===== config.mk =====
export PLATFORM = ihp-sg13g2
export DESIGN_NAME = crack_ctrl
export DESIGN_NICKNAME = d
export VERILOG_FILES = /design/src/rtl/crack_pkg.sv /design/src/rtl/crack_winner_sel.sv /design/src/rtl/crack_ctrl.sv
export SDC_FILE = /design/constraint.sdc
export NUM_CORES = 1
export LEC_CHECK = 0
export BUFFER_PORTS_ARGS = -buffer_cell sg13g2_buf_2
export CAP_MARGIN = 15
export CORE_MARGIN = 25
export CORE_UTILIZATION = 35
export DETAILED_ROUTE_END_ITERATION = 8
export PLACE_DENSITY = 0.63
export SLEW_MARGIN = 20
export SYNTH_ARGS = -nofsm -noshare
export SYNTH_HDL_FRONTEND = slang
export SYNTH_HIERARCHICAL = 1
export SYNTH_SLANG_ARGS = --single-unit
export TNS_END_PERCENT = 5

===== constraint.sdc =====
create_clock -name clk -period 1.55 [get_ports clk]
set_clock_uncertainty 0.05 [all_clocks]
set_input_delay 0.0775 -clock clk [delete_from_list [all_inputs] [get_ports clk]]
set_output_delay 0.0775 -clock clk [all_outputs]
set_load 0.02 [all_outputs]

===== src/rtl/crack_pkg.sv =====
// ============================================================================
// Module      : crack_pkg
// Description : Shared types and constants for the crack core scheduler.
//               Holds the controller state encoding and the default widths.
// Revision    : 1.0 - initial release
// ============================================================================
`default_nettype none

package crack_pkg;

   // Controller states, explicitly 4 bits wide
   typedef enum logic [3:0] {
      S_IDLE      = 4'd0,
      S_CLR       = 4'd1,
      S_WAITRDY   = 4'd2,
      S_LAUNCH    = 4'd3,
      S_RUN       = 4'd4,
      S_CPLEN     = 4'd5,
      S_CPY       = 4'd6,
      S_DONE_GOOD = 4'd7,
      S_DONE_BAD  = 4'd8
   } ctrl_state_t;

   localparam int KEY_W_DEF = 24;
   localparam int PT_AW     = 8;
   localparam int MAX_CORES = 16;
   // Width of a core index; covers every legal core count
   localparam int IDX_W     = $clog2(MAX_CORES);

endpackage

`default_nettype wire


===== src/rtl/crack_winner_sel.sv =====
// ============================================================================
// Module      : crack_winner_sel
// Description : Lowest-index priority encoder over cores that have finished
//               and hold a valid key.
// Ports       : finished  - per-core finished flags
//               key_valid - per-core key-found flags
//               found     - at least one finished core has a valid key
//               idx       - lowest index of such a core (0 when none)
// Revision    : 1.0 - initial release
// ============================================================================
`default_nettype none

module crack_winner_sel
   import crack_pkg::*;
#(
   parameter int NUM_CORES = 4
) (
   input  logic [NUM_CORES-1:0] finished,
   input  logic [NUM_CORES-1:0] key_valid,
   output logic                 found,
   output logic [IDX_W-1:0]     idx
);

   logic [NUM_CORES-1:0] hit;

   assign hit = finished & key_valid;

   // Walk from the top down so the lowest set index is the last one written
   always_comb begin
      found = |hit;
      idx   = '0;
      for (int i = NUM_CORES - 1; i >= 0; i--) begin
         if (hit[i]) begin
            idx = IDX_W'(i);
         end
      end
   end

endmodule

`default_nettype wire


===== src/rtl/crack_ctrl.sv =====
// ============================================================================
// Module      : crack_ctrl
// Description : Scheduler for NUM_CORES parallel brute-force crack cores.
//               Resets and launches all cores together, picks the first core
//               reporting a valid key, halts the losers and copies the
//               winner's length-prefixed plaintext into shared memory.
// Ports       : clk, rst            - clock, synchronous active-high reset
//               start, rdy          - run request / controller idle or done
//               key, key_valid      - winning key and its qualifier
//               winner              - index of the winning core
//               num_cores           - core count broadcast to every core
//               core_rst_n, core_en - per-core reset and launch pulse
//               core_rdy, core_key_valid, core_key - per-core status
//               pt_rd_addr, core_pt_rddata - local plaintext read port
//               pt_wren, pt_addr, pt_wrdata - shared plaintext write port
// Revision    : 1.0 - initial release
// ============================================================================
`default_nettype none

module crack_ctrl
   import crack_pkg::*;
#(
   parameter int NUM_CORES = 4,
   parameter int KEY_W     = KEY_W_DEF,
   parameter int ADDR_W    = PT_AW
) (
   input  logic                        clk,
   input  logic                        rst,
   input  logic                        start,
   output logic                        rdy,
   output logic [KEY_W-1:0]            key,
   output logic                        key_valid,
   output logic [7:0]                  num_cores,
   output logic [NUM_CORES-1:0]        core_rst_n,
   output logic [NUM_CORES-1:0]        core_en,
   input  logic [NUM_CORES-1:0]        core_rdy,
   input  logic [NUM_CORES-1:0]        core_key_valid,
   input  logic [NUM_CORES*KEY_W-1:0]  core_key,
   output logic [ADDR_W-1:0]           pt_rd_addr,
   input  logic [NUM_CORES*ADDR_W-1:0] core_pt_rddata,
   output logic                        pt_wren,
   output logic [ADDR_W-1:0]           pt_addr,
   output logic [ADDR_W-1:0]           pt_wrdata,
   output logic [3:0]                  winner
);

   localparam logic [ADDR_W:0]   IDX_ONE = 1;
   localparam logic [ADDR_W-1:0] RD_ONE  = 1;

   ctrl_state_t          state_q, state_d;
   logic [NUM_CORES-1:0] busy_seen_q, busy_seen_d;
   logic [KEY_W-1:0]     key_q, key_d;
   logic [IDX_W-1:0]     winner_q, winner_d;
   logic [ADDR_W:0]      idx_q, idx_d;      // one extra bit so L=255 ends without wrap
   logic [ADDR_W-1:0]    len_q, len_d;

   logic [NUM_CORES-1:0] finished;
   logic                 found;
   logic [IDX_W-1:0]     found_idx;
   logic [KEY_W-1:0]     found_key;
   logic [ADDR_W-1:0]    cpy_data;
   logic [ADDR_W-1:0]    cpy_len;
   logic                 cpy_last;
   logic [NUM_CORES-1:0] winner_oh;

   // A core counts as finished only once it has been seen busy this run,
   // so the ready level left over from launch is not mistaken for a finish.
   assign finished = busy_seen_q & core_rdy;

   crack_winner_sel #(
      .NUM_CORES (NUM_CORES)
   ) u_winner_sel (
      .finished  (finished),
      .key_valid (core_key_valid),
      .found     (found),
      .idx       (found_idx)
   );

   // Per-core muxes written as loops so no select can index past NUM_CORES
   always_comb begin
      found_key = '0;
      cpy_data  = '0;
      winner_oh = '0;
      for (int j = 0; j < NUM_CORES; j++) begin
         if (found_idx == IDX_W'(j)) begin
            found_key = core_key[j*KEY_W +: KEY_W];
         end
         if (winner_q == IDX_W'(j)) begin
            cpy_data     = core_pt_rddata[j*ADDR_W +: ADDR_W];
            winner_oh[j] = 1'b1;
         end
      end
   end

   // The length byte arrives on the first copy cycle, before it can be latched
   assign cpy_len  = (idx_q == '0) ? cpy_data : len_q;
   assign cpy_last = (idx_q == {1'b0, cpy_len});

   // Next-state logic
   always_comb begin
      state_d     = state_q;
      busy_seen_d = busy_seen_q;
      key_d       = key_q;
      winner_d    = winner_q;
      idx_d       = idx_q;
      len_d       = len_q;
      case (state_q)
         S_IDLE: begin
            if (start) state_d = S_CLR;
         end
         S_CLR: begin
            busy_seen_d = '0;
            state_d     = S_WAITRDY;
         end
         S_WAITRDY: begin
            if (&core_rdy) state_d = S_LAUNCH;
         end
         S_LAUNCH: begin
            state_d = S_RUN;
         end
         S_RUN: begin
            busy_seen_d = busy_seen_q | ~core_rdy;
            // A valid finish takes precedence over all cores having finished
            if (found) begin
               winner_d = found_idx;
               key_d    = found_key;
               state_d  = S_CPLEN;
            end else if (&finished) begin
               state_d = S_DONE_BAD;
            end
         end
         S_CPLEN: begin
            idx_d   = '0;
            state_d = S_CPY;
         end
         S_CPY: begin
            if (idx_q == '0) len_d = cpy_data;
            if (cpy_last) begin
               state_d = S_DONE_GOOD;
            end else begin
               idx_d = idx_q + IDX_ONE;
            end
         end
         S_DONE_GOOD: state_d = S_DONE_GOOD;
         S_DONE_BAD:  state_d = S_DONE_BAD;
         default:     state_d = S_IDLE;
      endcase
   end

   // Output decode
   always_comb begin
      rdy        = 1'b0;
      key_valid  = 1'b0;
      core_en    = '0;
      core_rst_n = '0;
      pt_wren    = 1'b0;
      pt_addr    = '0;
      pt_wrdata  = '0;
      pt_rd_addr = '0;
      case (state_q)
         S_IDLE: begin
            rdy = 1'b1;
         end
         S_WAITRDY, S_RUN: begin
            core_rst_n = '1;
         end
         S_LAUNCH: begin
            core_rst_n = '1;
            core_en    = '1;
         end
         S_CPLEN: begin
            core_rst_n = winner_oh;
         end
         S_CPY: begin
            core_rst_n = winner_oh;
            pt_wren    = 1'b1;
            pt_addr    = idx_q[ADDR_W-1:0];
            pt_wrdata  = cpy_data;
            // Read address runs one ahead of the write so the copy is gapless
            pt_rd_addr = cpy_last ? idx_q[ADDR_W-1:0] : (idx_q[ADDR_W-1:0] + RD_ONE);
         end
         S_DONE_GOOD: begin
            rdy        = 1'b1;
            key_valid  = 1'b1;
            core_rst_n = winner_oh;
         end
         S_DONE_BAD: begin
            rdy        = 1'b1;
            core_rst_n = '1;
         end
         default: begin
            rdy = 1'b0;
         end
      endcase
   end

   assign key       = key_q;
   assign winner    = winner_q;
   assign num_cores = 8'(NUM_CORES);

   always_ff @(posedge clk) begin
      if (rst) begin
         state_q     <= S_IDLE;
         busy_seen_q <= '0;
         key_q       <= '0;
         winner_q    <= '0;
         idx_q       <= '0;
         len_q       <= '0;
      end else begin
         state_q     <= state_d;
         busy_seen_q <= busy_seen_d;
         key_q       <= key_d;
         winner_q    <= winner_d;
         idx_q       <= idx_d;
         len_q       <= len_d;
      end
   end

endmodule

`default_nettype wire


==> run metrics <==
Comb pwr share 14.4%; Worst-Margin Slew 244.2 ps; initial antenna violation count 0; DR vias/cell 5.587; vias after detailed routing 4559; drt drc 0; Yosys cell types 37; die width 189.8 um; CP Buf/Inv Count 3; YS warnings 4; total gr overflow 0; failing checks setup timing; Pre-antenna DRT Iters 4; Crit Path Max Fanout 8; Final period util 122.7%; nets 950; VDD IR max 4.848 mV; Clock Latency Late Sink 180 ps; CTS tree done; post-placement worst setup slack -228.1 ps; DP HPWL 20370 um; WHS 65.92 ps; cts bufs inserted 9; WL per Instance 28.61 um; Post-Syn Area per Cell 14.14 um^2; Net Sw Power 0.0006012 W; Max-slew headroom 90.26%; Root Driver buf_8; fraction of layout cells with a size suffix above 1 32.72%; Die Footprint 0.03604 mm^2; H-tree depth 3; Critical Path AT 1780 ps; Final setup viols 20; Die Y 189.8 um; # Taps 0; crit end category output pin; vias in the first global route 4713; CTS clock-pin slew for the worst setup and hold paths 30 ps; critical-path cell list mux4_1, or3_1, o21ai_1, a21o_1, nand4_1, buf_2, buf_8, nand2_2, xnor2_1, nor2_1, buf_2; Hold WC Path Type in -> reg; Max Slew Vio Count 0; cell area after synthesis 0.006844 mm^2; antenna fix cells 0; crit-path max cell delay 270 ps; WP data required 1420 ps; Synth Register Bits 53; Clock Sinks 53; Leak 614.9 nW; kind of critical path reg -> out; wire length of the first global-routing pass 33600 um; # rows 36; final instance area 0.009948 mm^2; DRT Wirelength 23350 um; starting density of the core 36.13%; crit-path most repeated cell buf_2; 1st-iter DRT viols 290; Seq pwr share 60.1%; Pwr Density 317.4 mW/mm^2; Post-Synthesis Cells 484; number of I/O pins 210; PnR worst setup slack -352.6 ps; Antenna Nets Post-Route 0; sw frac 19.04%; internal power 0.002556 W; CP delay by family, top simple AND/OR/NAND/NOR gates; CTS Buffer Depth 2; CP Launch Type flip-flop; area of the core 0.01894 mm^2; port bufs 201; Hold Fails Final Rpt 0; max-fanout violation count 0; fmax 525.6 MHz; ys flop type dfrbpq_1; Seq/Total Area, Yosys 37.95%; RSZ-0062 raised after global routing yes; largest net degree at the start of global routing 9; Tot GR Track Use 8.405%; dpl cell area 0.009477 mm^2; max cap viols 0; hold buffers post-CTS 0; status finished with violations; area delta synth->final 45.36%; gpl congestion 0.6148; Final min period 1903 ps; power share of the clock group 25.5%; Crit-path slowest cell dfrbpq_2
routing by layer:
layer | track usage, % | wire (um) | vias to the layer above
Metal5 | 0 | 5 | -
Metal4 | 0.4307 | 992 | 2
Metal3 | 13.58 | 10510 | 121
Metal2 | 20.38 | 11840 | 2079
Metal1 | - | - | 2357
state kept, by name, summed over array words and instances (netlist names):
name         flops
state_q          4
key             24
busy_seen_q      4
winner           4
len_q            8
idx_q            9
cells by family after synthesis:
logic type	count (synthesis)	share of synthesized area (%)
AND/OR/NAND/NOR	206	26.28
AO/OA/AOI/OAI	131	19.06
buffers and inverters	73	9.706
flip-flops	53	37.95
multiplexers	10	4.986
XOR/XNOR	8	1.697
other	3	0.3182
cell usage in the layout, fill, tap and decap left out, types with 2 or more instances in the layout:
cell type | Yosys | final
nor2b_1 | 8 | 7
o21ai_1 | 43 | 43
nand4_1 | 8 | 8
and2_1 | 16 | 15
mux4_1 | 8 | 8
buf_2 | 6 | 216
a21o_1 | 2 | 2
tiehi | 1 | 54
nor3_2 | 1 | 2
buf_1 | 39 | 79
nand2_2 | 2 | 2
xnor2_1 | 8 | 8
nor3_1 | 5 | 4
nand2_1 | 34 | 34
nor2_2 | 2 | 5
inv_2 | 2 | 3
nor4_1 | 10 | 8
or3_1 | 3 | 2
nand3b_1 | 3 | 3
nor4_2 | 2 | 4
mux2_1 | 2 | 2
buf_8 | 2 | 23
dfrbpq_1 | 53 | 51
nand2b_1 | 10 | 10
dfrbpq_2 | 0 | 2
nor2_1 | 63 | 60
a22oi_1 | 55 | 55
inv_1 | 16 | 18
tielo | 2 | 9
nand3_1 | 36 | 36
a21oi_1 | 29 | 29
buf_4 | 6 | 6
cells in the mapped netlist (8+ instances only):
library cell / instances / area share, %
nor2b_1: 8 / 1.1
mux4_1: 8 / 4.5
nand2b_1: 10 / 1.3
a21oi_1: 29 / 3.8
dfrbpq_1: 53 / 38
buf_1: 39 / 4.1
a22oi_1: 55 / 8.7
nor2_1: 63 / 6.7
and2_1: 16 / 2.1
nand4_1: 8 / 1.3
o21ai_1: 43 / 5.7
nand3_1: 36 / 4.8
inv_1: 16 / 1.3
xnor2_1: 8 / 1.7
nor4_1: 10 / 1.6
nand2_1: 34 / 3.6
metrics by stage:
step                      TNS [ps]  power (W)  instances  utilization (%)
after CTS                    -5086   0.003176        812            51.79
final                        -4212   0.003158        816            52.52
after detailed placement     -3560   0.002359        792            50.03
after global routing         -8296   0.003283        816            52.52
after global placement       -2052   0.002348        792            50.03
after floorplan             -149.8   0.002143        544                -
power groups by stage:
| stage | Combinational (W) | Clock, W | Sequential (W) |
|---|---|---|---|
| 3_3_place_gp | 0.000435 | 0 | 0.00191 |
| 2_1_floorplan | 0.000242 | 0 | 0.00190 |
| 3_5_place_dp | 0.000445 | 0 | 0.00191 |
| 6_report | 0.000455 | 0.000806 | 0.00190 |
| 4_1_cts | 0.000447 | 0.000833 | 0.00190 |
| 5_1_grt | 0.000498 | 0.000888 | 0.00190 |
what timing repair did:
item | in CTS | in global routing
gates resized for setup | 5 | 24
setup buffers | 4 | 4
endpoints found under the setup margin | 40 | 50
gates cloned | 0 | 0
pin swaps | 6 | 6
cell type report:
type | count | area [um^2]
fill | 1136 | 8994
multi-input combinational | 355 | 3609
timing repair buffer | 311 | 2921
sequential | 53 | 2600
tie | 63 | 457.2
clock buffer | 13 | 241.3
inverter | 18 | 103.4
clock inverter | 3 | 16.33
worst paths after layout:
path | start | endpoint | slack, ps | cells past startpoint
max | winner[0]$_SDFFE_PP0P_ | pt_rd_addr[3] | -350 | 11
max reg2reg | winner[0]$_SDFFE_PP0P_ | state_q[0]$_SDFFE_PP0P_ | -240 | 11
min reg2reg | busy_seen_q[2]$_SDFFE_PP0P_ | busy_seen_q[2]$_SDFFE_PP0P_ | 250 | 2
min | rst | key[10]$_SDFFE_PP0P_ | 70 | 2
Note: power is estimated with default switching activity, not from simulation.
